### src/rtl/approx_mac_accum_if.sv
// approx_mac_accum_if: product-in / sum-out valid-ready bundle (master = producer+consumer, slave = accumulator)
interface approx_mac_accum_if #(
  parameter int ACC_W = 24
);
  logic             in_valid;
  logic             in_ready;
  logic [15:0]      prod;
  logic             in_clear;
  logic             out_valid;
  logic             out_ready;
  logic [ACC_W-1:0] out_sum;
  logic             out_sat;
  modport master (
    output in_valid, prod, in_clear, out_ready,
    input  in_ready, out_valid, out_sum, out_sat
  );
  modport slave (
    input  in_valid, prod, in_clear, out_ready,
    output in_ready, out_valid, out_sum, out_sat
  );
endinterface

### src/rtl/approx_mac_accum.sv
// approx_mac_accum: sums VEC_LEN biased multiplier products per vector, one result per vector over valid/ready
//   clk, rst_n (async active-low); bus: in_valid/in_ready/prod/in_clear in, out_valid/out_ready/out_sum/out_sat out
//   Optional ACC_SATURATE_EN: saturate at all-ones with a sticky out_sat flag; otherwise wrap and tie out_sat to 0
module approx_mac_accum #(
  parameter int               VEC_LEN = 16,
  parameter int               ACC_W   = 24,
  parameter logic [ACC_W-1:0] BIAS    = ACC_W'(8)
) (
  input logic               clk,
  input logic               rst_n,
  approx_mac_accum_if.slave bus
);
  typedef enum logic [1:0] {IDLE, ACCUM, HOLD} state_t;
  state_t           state;
  logic [8:0]       cnt;
  logic [ACC_W-1:0] acc;
  logic [ACC_W-1:0] acc_nxt;
  logic             accept;
  logic             last;
  logic             flush;
  assign bus.in_ready = state != HOLD;
  assign accept       = bus.in_valid & bus.in_ready & ~bus.in_clear;
  assign last         = cnt == 9'(VEC_LEN - 1);
  // clear outranks both accept and the output handshake
  assign flush        = bus.in_clear | (state == HOLD & bus.out_ready);
`ifdef ACC_SATURATE_EN
  logic [ACC_W:0] sum;
  logic           sat;
  logic           sat_nxt;
  assign sum     = {1'b0, acc} + (ACC_W + 1)'(bus.prod) + {1'b0, BIAS};
  assign sat_nxt = sat | sum[ACC_W];
  assign acc_nxt = sat_nxt ? '1 : sum[ACC_W-1:0];
  always_ff @(posedge clk or negedge rst_n)
    if (!rst_n) begin
      sat         <= 1'b0;
      bus.out_sat <= 1'b0;
    end else if (flush) begin
      sat <= 1'b0;
    end else if (accept) begin
      sat <= sat_nxt;
      if (last) bus.out_sat <= sat_nxt;
    end
`else
  assign acc_nxt     = acc + ACC_W'(bus.prod) + BIAS;
  assign bus.out_sat = 1'b0;
`endif
  always_ff @(posedge clk or negedge rst_n)
    if (!rst_n) begin
      state         <= IDLE;
      cnt           <= '0;
      acc           <= '0;
      bus.out_valid <= 1'b0;
      bus.out_sum   <= '0;
    end else if (flush) begin
      state         <= IDLE;
      cnt           <= '0;
      acc           <= '0;
      bus.out_valid <= 1'b0;
    end else if (accept) begin
      cnt   <= cnt + 9'd1;
      acc   <= acc_nxt;
      state <= last ? HOLD : ACCUM;
      if (last) begin
        bus.out_valid <= 1'b1;
        bus.out_sum   <= acc_nxt;
      end
    end
endmodule

### src/flat_wrapper.sv
// flat-port wrapper written by rule: the top's interface ports become plain ports
module approx_mac_accum_flat 
#(
  parameter int               VEC_LEN = 16,
  parameter int               ACC_W   = 24,
  parameter logic [ACC_W-1:0] BIAS    = ACC_W'(8)
)
  (clk, rst_n, bus_in_valid, bus_prod, bus_in_clear, bus_out_ready, bus_in_ready, bus_out_valid, bus_out_sum, bus_out_sat);
  approx_mac_accum_if #(.ACC_W(ACC_W)) bus_i ();
  input logic clk;
  input logic rst_n;
  input wire logic [$bits(bus_i.in_valid)-1:0] bus_in_valid;
  input wire logic [$bits(bus_i.prod)-1:0] bus_prod;
  input wire logic [$bits(bus_i.in_clear)-1:0] bus_in_clear;
  input wire logic [$bits(bus_i.out_ready)-1:0] bus_out_ready;
  output wire logic [$bits(bus_i.in_ready)-1:0] bus_in_ready;
  output wire logic [$bits(bus_i.out_valid)-1:0] bus_out_valid;
  output wire logic [$bits(bus_i.out_sum)-1:0] bus_out_sum;
  output wire logic [$bits(bus_i.out_sat)-1:0] bus_out_sat;
  assign bus_i.in_valid = bus_in_valid;
  assign bus_i.prod = bus_prod;
  assign bus_i.in_clear = bus_in_clear;
  assign bus_i.out_ready = bus_out_ready;
  assign bus_in_ready = bus_i.in_ready;
  assign bus_out_valid = bus_i.out_valid;
  assign bus_out_sum = bus_i.out_sum;
  assign bus_out_sat = bus_i.out_sat;
  approx_mac_accum #(.VEC_LEN(VEC_LEN), .ACC_W(ACC_W), .BIAS(BIAS)) u_core (.clk(clk), .rst_n(rst_n), .bus(bus_i));
endmodule
### config.mk
export PLATFORM = ihp-sg13g2
export DESIGN_NAME = approx_mac_accum_flat
export DESIGN_NICKNAME = d
export VERILOG_FILES = /design/src/rtl/approx_mac_accum_if.sv /design/src/rtl/approx_mac_accum.sv /design/src/flat_wrapper.sv
export SDC_FILE = /design/constraint.sdc
export NUM_CORES = 1
export LEC_CHECK = 0
export BUFFER_PORTS_ARGS = -buffer_cell sg13g2_buf_2
export CORE_AREA = 20 20 132 135
export CTS_BUF_LIST = sg13g2_buf_2
export DETAILED_ROUTE_END_ITERATION = 10
export DIE_AREA = 0 0 152 155
export PLACE_DENSITY = 0.86
export SYNTH_ARGS = -nofsm -noshare
export SYNTH_HDL_FRONTEND = slang
export SYNTH_SLANG_ARGS = --single-unit
export TNS_END_PERCENT = 20
### constraint.sdc
create_clock -name clk -period 3.6 [get_ports clk]
set_clock_uncertainty 0.2 [all_clocks]
set_input_delay 0.18 -clock clk [delete_from_list [all_inputs] [get_ports clk]]
set_output_delay 0.18 -clock clk [all_outputs]
set_load 0.05 [all_outputs]
### Yosys cells after proc, flatten, opt, wreduce, memory -nomap -nowiden

Cells that the tools add are included.

* $add $sub $neg: 3
* eq/ne operators: 3
* mux-type cells: 10
* bitwise gates (word level): 6
* reductions and logical operators: 4

Operators with widths (count)
* $mux W24: 2
* $add A24 B16 Y24: 1
* $add A24 B4 Y24 const B: 1
* $mux W9: 2
* $add A9 B1 Y9 const B: 1
* $eq A9 B4 Y1 const B: 1
* $mux W2: 3
* $reduce_bool A2 Y1: 2
* $and A1 B1 Y1: 3
* $mux W1: 3
* $reduce_and A3 Y1: 1
* $eq A2 B2 Y1 const B: 1
* $ne A2 B2 Y1 const B: 1
* $not A1 Y1: 2
* $reduce_and A2 Y1: 1
* $or A1 B1 Y1: 1

* bits in registers: 60
* input port bits: 21
* word-level logic and storage cells: 31

### Logic depth before layout (Yosys ltp)

Gate-level depths: netlist of the first run.

* depth in word-level cells: 5
* gate-level depth with buffers: 14
* depth with buffers taken out: 9

### Least setup slack after synthesis of the first run

OpenSTA, ideal clock, no wires.

* kind: reg-to-reg
* start: reg u_core.acc[5]
* end: reg, netlist name u_core.bus.out_sum[15]
* library setup time: 0.133 ns
* arrival time: 1.629 ns
* required time: 3.267 ns
* setup slack: 1.638 ns
* stages on the path, launching flop included: 13
* period minus slack after synthesis: 1.962 ns
* cells stage by stage: dfrbpq_1 > buf_8 > xor2_1 > and2_1 > a221oi_1 > nand4_1 > buf_4 > a221oi_1 > buf_4 > o21ai_1 > or3_1 > a22oi_1 > nand4_1

* cells in the longest elaborated chain, start to end: 2

RTL lines
* start, declared: line approx_mac_accum.sv:16 `logic [ACC_W-1:0] acc;`
* start signal, assigned: line approx_mac_accum.sv:61 `acc <= acc_nxt;`
* $add A24 B16 Y24: line approx_mac_accum.sv:44 `assign acc_nxt = acc + ACC_W'(bus.prod) + BIAS;`
* $add A24 B4 Y24: line approx_mac_accum.sv:44

Every way passes these cells.
A chain may end at the register's enable or synchronous reset.

### Final worst setup path of the first run

* start: in bus_prod[0]
* end: reg u_core.acc[15]

* cells in the longest elaborated chain, start to end: 4

RTL lines
* start, declared: line flat_wrapper.sv:13 `input wire logic [$bits(bus_i.prod)-1:0] bus_prod;`
* $add A24 B16 Y24: line approx_mac_accum.sv:44
* $add A24 B4 Y24: line approx_mac_accum.sv:44
* $mux W24: line approx_mac_accum.sv:59 `end else if (accept) begin`
* $mux W24: line approx_mac_accum.sv:54 `end else if (flush) begin`

Every way passes these cells. The select of a mux whose other input is x is not followed.

==> metrics, run 1 <==
Post-Layout Cell Count=608; hold slack=18.26 ps; PD cells=188.3 nW/um^2; Post-DP HPWL=11540 um; WL/cell=24.19 um; Tapcell Cnt=0; core area=12260 um^2; RSZ-0062 raised after global routing=no; normalized max-slew margin=80.94%; Num CTS Buffers=17; Core Util, Final=67.66%; most used cell, CP=a221oi_1; Hold Crit Class=input port to register; # fillers=628; post-route ant nets=0; Cells after Synth=547; Total GRT Usage=8.673%; Leakage=0.2844 uW; Hold Fails Final Rpt=0; clk sinks=60; Crit Path Max Fanout=8; RePlAce Congestion=0.5171; number of diodes=0; post-layout net count=627; die width=152 um; Worst Path Buf+Inv=2; area used by multi-input combinational logic=4356 um^2; CP max-delay cell=a221oi_1; VDD IR-drop max=2.606 mV; final wirelength=14710 um; total negative slack=0 ps; clk root buf=buf_2; H-tree depth=4; initial antenna violation count=0; Design Area, Final=8295 um^2; Crit Path Class=input port to register; Initial Util=64.21%; Metal2 Wirelength=7996 um; Mapped Area=7873 um^2; violated checks=fanout limit; most frequent cells in the layout=68 x nand2_1, 64 x o21ai_1, 63 x buf_2, 60 x dfrbpq_1, 47 x nor2_1; Synth Area per Inst=14.39 um^2; Metal4 Wirelength=684 um; Fmax=367.8 MHz; Post-CTS Setup Repair Bufs=0; min Tclk post-route=2719 ps; largest net degree at the start of global routing=17; Startpoint Class=input port; row cnt=29; ys flop type=dfrbpq_1; final setup fails=0; sequential area share after synthesis=37.34%; die height=155 um; Metal3 routed WL=6007 um; Slew @ Worst Pin=477.9 ps; DR vias=4095; area post-placement=8038 um^2; Critical Path Max Stage Delay=510 ps; Seq cells post-synth=60; WP data arrival=2710 ps; global-route wire length before repair=24170 um; Buffers on Ports=46; most common cell after layout, fill and taps aside=nand2_1; die area=23560 um^2; DR pass1 iterations=5; vias in the first global route=3913; period utilization=75.51%; Worst Setup End Kind=register; max_cap viols=0; post-CTS resize count=0; CTS tree=done; max-fanout violation count=1; CP top delay family=compound AO/OA/AOI/OAI gates; clock buffer depth=2; initial drt markers=384; CP Data Required Time=3590 ps; Clk Latency, worst-skew pair=320 ps; Pins Over Slew Limit=0; area growth from synthesis to layout=5.370%; crit path cell chain=dlygate4sd3_1 > buf_2 > a21oi_2 > a221oi_1 > a221oi_1 > nand4_1 > a221oi_1 > o21ai_1 > or3_1 > a22oi_1 > nand4_1; Yosys Warn Count=1; Cells after DPL=582; status=complete, but fails checks; total global routing overflow=0; Ports=48; Worst-path clk slew=60 ps; Avg Vias per Cell=6.735; Post-route DRC=0; layout cell share with drive strength beyond 1=11.68%; Register Area=2939 um^2; library cells used by synthesis=32; Syn Nets=568
-- cells by family (layout without fill, tap and decap cells) --
kind of cell | Yosys count | in the layout | share of synthesized area (%)
AND/OR/NAND/NOR | 228 | 228 | 24.89
AO/OA/AOI/OAI | 136 | 136 | 18.13
flip-flops | 60 | 60 | 37.34
buffers and inverters | 58 | 119 | 7.237
XOR/XNOR | 53 | 53 | 9.772
multiplexers | 11 | 11 | 2.535
other | 1 | 1 | 0.09219
-- stage by stage --
| step | total power (uW) | worst slack, ps |
|---|---|---|
| 2_1_floorplan | 1262 | 1638 |
| 3_3_place_gp | 1304 | 1091 |
| 3_5_place_dp | 1319 | 990.0 |
| 4_1_cts | 1561 | 952.3 |
| 5_1_grt | 1632 | 759.1 |
| 6_report | 1562 | 881.5 |
-- timing repair --
action | CTS | global route
hold buffers | 4 | 1
setup endpoints to repair | 0 | 0
endpoints found under the hold margin | 11 | 1
-- area by class of cell --
cell class	instances	area share, %
multi-input combinational	428	52.52
sequential	60	35.43
timing repair buffer	85	8.989
clock buffer	17	1.859
inverter	13	0.8530
clock inverter	4	0.2625
tie	1	0.08749
-- worst reg2reg max path, stage by stage, from the launching register on --
cell      delay (ps)
dfrbpq_1         240
a21oi_2          120
a221oi_1         230
a221oi_1         230
nand4_1          380
a221oi_1         510
o21ai_1          200
or3_1            210
a22oi_1          100
nand4_1          120
-- synthesized netlist by cell type (11+ instances only) --
cell type	count	area (um^2)
xor2_1	21	304.8
nand4_1	12	130.6
nor3_1	22	199.6
mux2_1	11	199.6
a21o_1	25	317.5
and2_1	18	163.3
nand3_1	20	181.4
xnor2_1	32	464.5
o21ai_1	64	580.6
inv_1	13	70.76
nand2_1	68	493.5
buf_1	27	196.0
nor2_1	47	341.1
a22oi_1	12	130.2
a21oi_1	20	181.4
dfrbpq_1	60	2939
-- state kept, by name (all words and copies together) (netlist names) --
name,flops
u_core.acc,24
u_core.bus.out_sum,24
u_core.bus.out_valid,1
u_core.cnt,9
u_core.state,2
-- layer usage --
layer   global-route usage (%)  vias to the layer above  share of wire, %
Metal5                       0                        -              0.14
Metal4                  0.1383                        4               4.7
Metal3                   12.37                      141                41
Metal2                   23.70                     1903                54
Metal1                       -                     2047                 -
-- worst paths after layout --
path / cells after the start / slack [ps] / end / from
hold / removal: 4 / 20 / u_core.acc[3] / bus_prod[3]
hold reg to reg: 2 / 90 / u_core.bus.out_sum[21] / u_core.bus.out_sum[21]
setup / recovery: 11 / 880 / u_core.acc[15] / bus_prod[0]
max in group asynchronous: 5 / 2140 / u_core.acc[14] / rst_n
min in group asynchronous: 2 / 260 / u_core.cnt[0] / rst_n
setup reg to reg: 9 / 950 / u_core.acc[15] / u_core.acc[0]
-- power by group --
group	internal (uW)	switching [uW]
logic	136	211
clock network	94.7	151
registers	941	27.6
total	1170	390
No activity file was read; power rests on OpenSTA's default activity.
==> inputs of run 2 (changes only) <==
- CORE_AREA: 20 20 132 135 -> 20 20 141 144
- DIE_AREA: 0 0 152 155 -> 0 0 161 164
- PLACE_DENSITY: 0.86 -> 0.78
- clock period: 3.6 -> 2.45 ns (I/O delays scaled with it)
==> run 2 against run 1 <==
Compared with the run above: the flow still finishes with violations (fanout limit); sequential power rose by 47%; setup slack lost 710 ps; global-route usage decreased by 0.97 points; register-to-register slack worse by 780 ps; die area increased by 12%; critical path depth fell by 1; routed wire length fell by 0.22%; non-clock buffer count increased by 13; critical endpoint is now u_core.bus.out_sum[15].
==> metrics, run 2 (synthesis gave the netlist of run 1 again) <==
final wirelength=14680 um; crit path cell chain=xor2_1 > and2_1 > a221oi_1 > nand4_1 > a221oi_1 > buf_1 > o21ai_1 > or3_1 > a22oi_1 > nand4_1; normalized max-slew margin=84.11%; total negative slack=0 ps; Crit Path Class=register to register; Critical Path Max Stage Delay=270 ps; DR pass1 iterations=4; largest net degree at the start of global routing=17; die width=161 um; Tapcell Cnt=0; CP top delay family=simple AND/OR/NAND/NOR gates; Sw Share=25.03%; initial antenna violation count=0; RePlAce Congestion=0.4966; Startpoint Class=register; Slew @ Worst Pin=398.5 ps; die area=26400 um^2; PD cells=273.8 nW/um^2; violated checks=fanout limit; Crit Path Max Fanout=8; Post-DP HPWL=11410 um; CTS tree=done; max_cap viols=0; most common cell after layout, fill and taps aside=nand2_1; Worst Setup Slack, final=167.6 ps; most frequent cells in the layout=68 x nand2_1, 64 x o21ai_1, 63 x buf_2, 60 x dfrbpq_1, 47 x nor2_1; Leakage=0.4160 uW; status=complete, but fails checks; area used by multi-input combinational logic=4356 um^2; WP data arrival=2280 ps; VDD IR-drop max=5.353 mV; period utilization=93.16%; Clk Latency, worst-skew pair=320 ps; Register Area=2939 um^2; Worst-path clk slew=60 ps; Total GRT Usage=7.705%; post-route ant nets=0; DR vias=4055; Num CTS Buffers=17; core area=14570 um^2; max-fanout violation count=1; WL/cell=23.63 um; # fillers=826; Hold Fails Final Rpt=0; WHS Path Cells=4; row cnt=32; Place WS=214.9 ps; Post-CTS Setup Repair Bufs=0; Logic pwr share=22.6%; Psw=579.3 uW; Hold Crit Class=input port to register; final setup fails=0; Metal3 routed WL=6461 um; Pins Over Slew Limit=0; path depth of the worst reg2reg path=10; Worst Setup End Kind=register; post-CTS resize count=0; Metal2 Wirelength=7690 um; Metal4 Wirelength=525 um; hold buffer count at cts=10; Post-route DRC=0; Worst Hold Path EP=u_core.bus.out_sum[11]; Buffers on Ports=46; Crit Reg-Reg Endpoint=u_core.bus.out_sum[15]; R2R Path Start=u_core.acc[5]; Avg Vias per Cell=6.530; area growth from synthesis to layout=7.375%; min Tclk post-route=2282 ps; total global routing overflow=0; global-route wire length before repair=23910 um; CP Data Required Time=2450 ps; Fmax=438.1 MHz; Worst Path Buf+Inv=1; RSZ-0062 raised after global routing=no; R2R setup slack=170 ps; clk root buf=buf_2; Initial Util=54.02%; clock buffer depth=2; instance count on the critical path=10; H-tree depth=4; clk sinks=60; vias in the first global route=4031; Top Registers=u_core.acc: 24 flops, u_core.bus.out_sum: 24 flops, u_core.cnt: 9 flops; post-layout net count=640; Cell Int Power=1735 uW; Ports=48; layout cell share with drive strength beyond 1=11.43%; Flop pwr share=61.6%; hold_sp=bus_prod[11]; die height=164 um; clock share of power=15.8%; CP max-delay cell=nand4_1; initial drt markers=276; number of diodes=0
run 2: cell types whose count changed in the layout (fill, tap and decap cells not counted), sizes merged:
cell,change
dlygate4sd3,+7
buf,+6
run 2: metrics by stage:
step / total power, uW / cell area (um^2) / hold slack [ps] / utilization, % / std cells
global placement: 1929 / 8081 / 70.84 / 55.45 / 588
global route: 2420 / 8453 / 0.7034 / 58.01 / 621
detailed placement: 1946 / 8081 / 75.95 / 55.45 / 588
floorplan: 1855 / 7873 / 19.51 / - / 547
CTS: 2315 / 8421 / 0.6833 / 57.78 / 619
finish: 2315 / 8453 / 31.05 / 58.01 / 621
run 2: power by group through the flow:
stage | sequential [uW] | clock (uW) | combinational [uW]
2_1_floorplan | 1420 | 0 | 435
6_report | 1420 | 366 | 524
3_5_place_dp | 1450 | 0 | 501
5_1_grt | 1430 | 415 | 577
3_3_place_gp | 1440 | 0 | 486
4_1_cts | 1420 | 373 | 519
run 2: cell type report:
type / instances / area share (%)
inverter: 13 / 0.8371
timing repair buffer: 98 / 10.69
multi-input combinational: 428 / 51.53
sequential: 60 / 34.77
tie: 1 / 0.08586
clock buffer: 17 / 1.824
clock inverter: 4 / 0.2576
run 2: per-layer routing:
| layer | share of wire (%) | track usage [%] |
|---|---|---|
| Metal3 | 44 | 11.96 |
| Metal5 | 0 | 0 |
| Metal2 | 52 | 19.82 |
| Metal4 | 3.6 | 0.07048 |
run 2: worst max path at each step:
stage             startpoint                      to  slack, ps
2_1_floorplan  u_core.acc[5]  u_core.bus.out_sum[15]        490
3_3_place_gp   u_core.acc[5]  u_core.bus.out_sum[15]        310
3_5_place_dp   u_core.acc[5]  u_core.bus.out_sum[15]        210
4_1_cts        u_core.acc[5]  u_core.bus.out_sum[15]        200
5_1_grt        u_core.acc[5]          u_core.acc[15]         10
6_report       u_core.acc[5]  u_core.bus.out_sum[15]        170
run 2: worst register-to-register path: cells and delay by family (launching register included):
family | cells | stage delay (ps)
and+or+nand+nor | 4 | 700
AOI/OAI and AO/OA | 4 | 630
DFF | 1 | 250
xor gates and xnor gates | 1 | 200
buffers and inverters | 1 | 180
==> inputs of run 3 (changes only) <==
- SETUP_SLACK_MARGIN: not set -> 0.2
==> run 3 against run 2 <==
Compared with the run above: the flow still finishes with violations (fanout limit); sequential share of layout area decreased by 0.27 points; global-route usage unchanged; utilization increased by 0.46 points; via count increased by 2.3%; count of clock-buffer cells in the layout unchanged; critical path depth increased by 5; hold slack got worse by 3.6 ps; non-clock buffer count increased by 8; final cell count increased by 1.3%; flip-flop and latch count unchanged; die area unchanged; cell area increased by 0.79%; largest power group unchanged.
==> metrics, run 3 (synthesis gave the netlist of run 1 again) <==
normalized max-slew margin=84.18%; die area=26400 um^2; max_cap viols=0; global-route wire length before repair=23910 um; Post-route DRC=0; WP data arrival=2230 ps; Crit Path Max Fanout=4; area growth from synthesis to layout=8.228%; total negative slack=0 ps; post-route ant nets=0; grt peak-use layer=Metal2; GRT Metal4 Usage=0.07048%; Post-DP HPWL=11410 um; total global routing overflow=0; Num CTS Buffers=17; initial drt markers=244; RePlAce Congestion=0.4966; CP max-delay cell=dlygate4sd3_1; die width=161 um; VDD IR-drop max=5.355 mV; Buffers on Ports=46; R2R setup slack=250 ps; Crit Path Class=input port to register; Slew @ Worst Pin=396.6 ps; post-layout net count=648; clk root buf=buf_2; CTS tree=done; die height=164 um; period utilization=90.33%; vias in the first global route=4031; number of diodes=0; Worst-path clk slew=60 ps; DR pass1 iterations=4; row cnt=32; Metal3 routed WL=6497 um; Worst Path Buf+Inv=6; Avg Vias per Cell=6.595; Critical Path Max Stage Delay=360 ps; initial antenna violation count=0; crit path cell chain=dlygate4sd3_1 > buf_2 > nor2_1 > a221oi_1 > buf_2 > a221oi_1 > nand4_1 > buf_2 > buf_1 > a221oi_1 > nand3_1 > nand3_1 > buf_1 > xor2_1 > o21ai_1; most frequent cells in the layout=68 x nand2_1, 68 x buf_2, 64 x o21ai_1, 60 x dfrbpq_1, 47 x nor2_1; DR vias=4148; Pins Over Slew Limit=0; final setup fails=0; RSZ-0062 raised after global routing=yes; Tapcell Cnt=0; Ports=48; clk sinks=60; Clk Latency, worst-skew pair=320 ps; Place WS=214.9 ps; Metal2 Wirelength=7844 um; Total GRT Usage=7.705%; Hold Crit Class=input port to register; Metal4 Wirelength=586 um; final wirelength=14930 um; Worst Setup End Kind=register; H-tree depth=4; Metal2 Resource Use GR=19.82%; CP Data Required Time=2460 ps; grt Metal3 use=11.96%; min Tclk post-route=2213 ps; Hold Fails Final Rpt=0; core area=14570 um^2; Fmax=451.9 MHz; status=complete, but fails checks; Top Registers=u_core.acc: 24 flops, u_core.bus.out_sum: 24 flops, u_core.cnt: 9 flops; PD cells=273.7 nW/um^2; WL/cell=23.73 um; layout cell share with drive strength beyond 1=12.08%; Startpoint Class=input port; violated checks=fanout limit; Worst Setup Slack, final=236.9 ps; largest net degree at the start of global routing=17; clock buffer depth=2; max-fanout violation count=1; Initial Util=54.02%; CP top delay family=buffers and inverters; Leakage=0.4121 uW
-- run 3: changes by cell type in the layout (fill, tap and decap cells not counted) --
cell   previous run  this run
buf_2            63        68
buf_1            40        43
-- run 3: layout make-up --
type / instances / area (um^2)
flip-flops and latches: 60 / 2939
repair buffers: 106 / 970.7
clock inverters: 4 / 21.77
fillers: 829 / 6053
inverters: 13 / 70.76
tie cells: 1 / 7.258
multi-input cells: 428 / 4356
clock buffers: 17 / 154.2
-- run 3: path summary, 6_finish.rpt --
path,from,to,depth (start not counted)
min,bus_prod[11],u_core.bus.out_sum[11],4
max,bus_prod[2],u_core.bus.out_sum[9],15
min reg2reg,u_core.bus.out_sum[17],u_core.bus.out_sum[17],2
min in group asynchronous,rst_n,u_core.bus.out_sum[18],2
max reg2reg,u_core.acc[2],u_core.bus.out_sum[9],13
max in group asynchronous,rst_n,u_core.bus.out_sum[14],4
-- run 3: metrics by stage --
step | power, uW | cell area, um^2 | cells | hold slack (ps) | utilization (%)
2_1_floorplan | 1855 | 7873 | 547 | 19.51 | -
3_3_place_gp | 1929 | 8081 | 588 | 70.84 | 55.45
3_5_place_dp | 1946 | 8081 | 588 | 75.95 | 55.45
4_1_cts | 2315 | 8421 | 619 | 0.6833 | 57.78
5_1_grt | 2434 | 8520 | 629 | 0.7034 | 58.47
6_report | 2332 | 8520 | 629 | 27.46 | 58.47
-- run 3: report_power, final --
part / switching (uW) / internal, uW / total [uW]
combinational: 316 / 221 / 538
sequential: 42.6 / 1380 / 1430
clock: 229 / 139 / 369
total: 588 / 1740 / 2330
-- run 3: metal layers --
metal | vias up | share of wire (%)
Metal5 | - | 0
Metal4 | 0 | 3.9
Metal3 | 139 | 44
Metal2 | 1920 | 53
Metal1 | 2089 | -
-- run 3: worst reg2reg max path: stages, from the launching register on --
cell and delay, ps:
dfrbpq_1 240, nor2_1 150, a221oi_1 70, buf_2 110
a221oi_1 190, nand4_1 160, buf_2 130, buf_1 100
a221oi_1 210, nand3_1 180, nand3_1 100, buf_1 90
xor2_1 110, o21ai_1 60
-- run 3: repair_timing --
item / in CTS / in global routing
endpoints found under the setup margin: 0 / 28
hold endpoints to repair: 19 / 4
setup buffers: 0 / 8
resized for setup: 0 / 2
hold buffers: 10 / 2
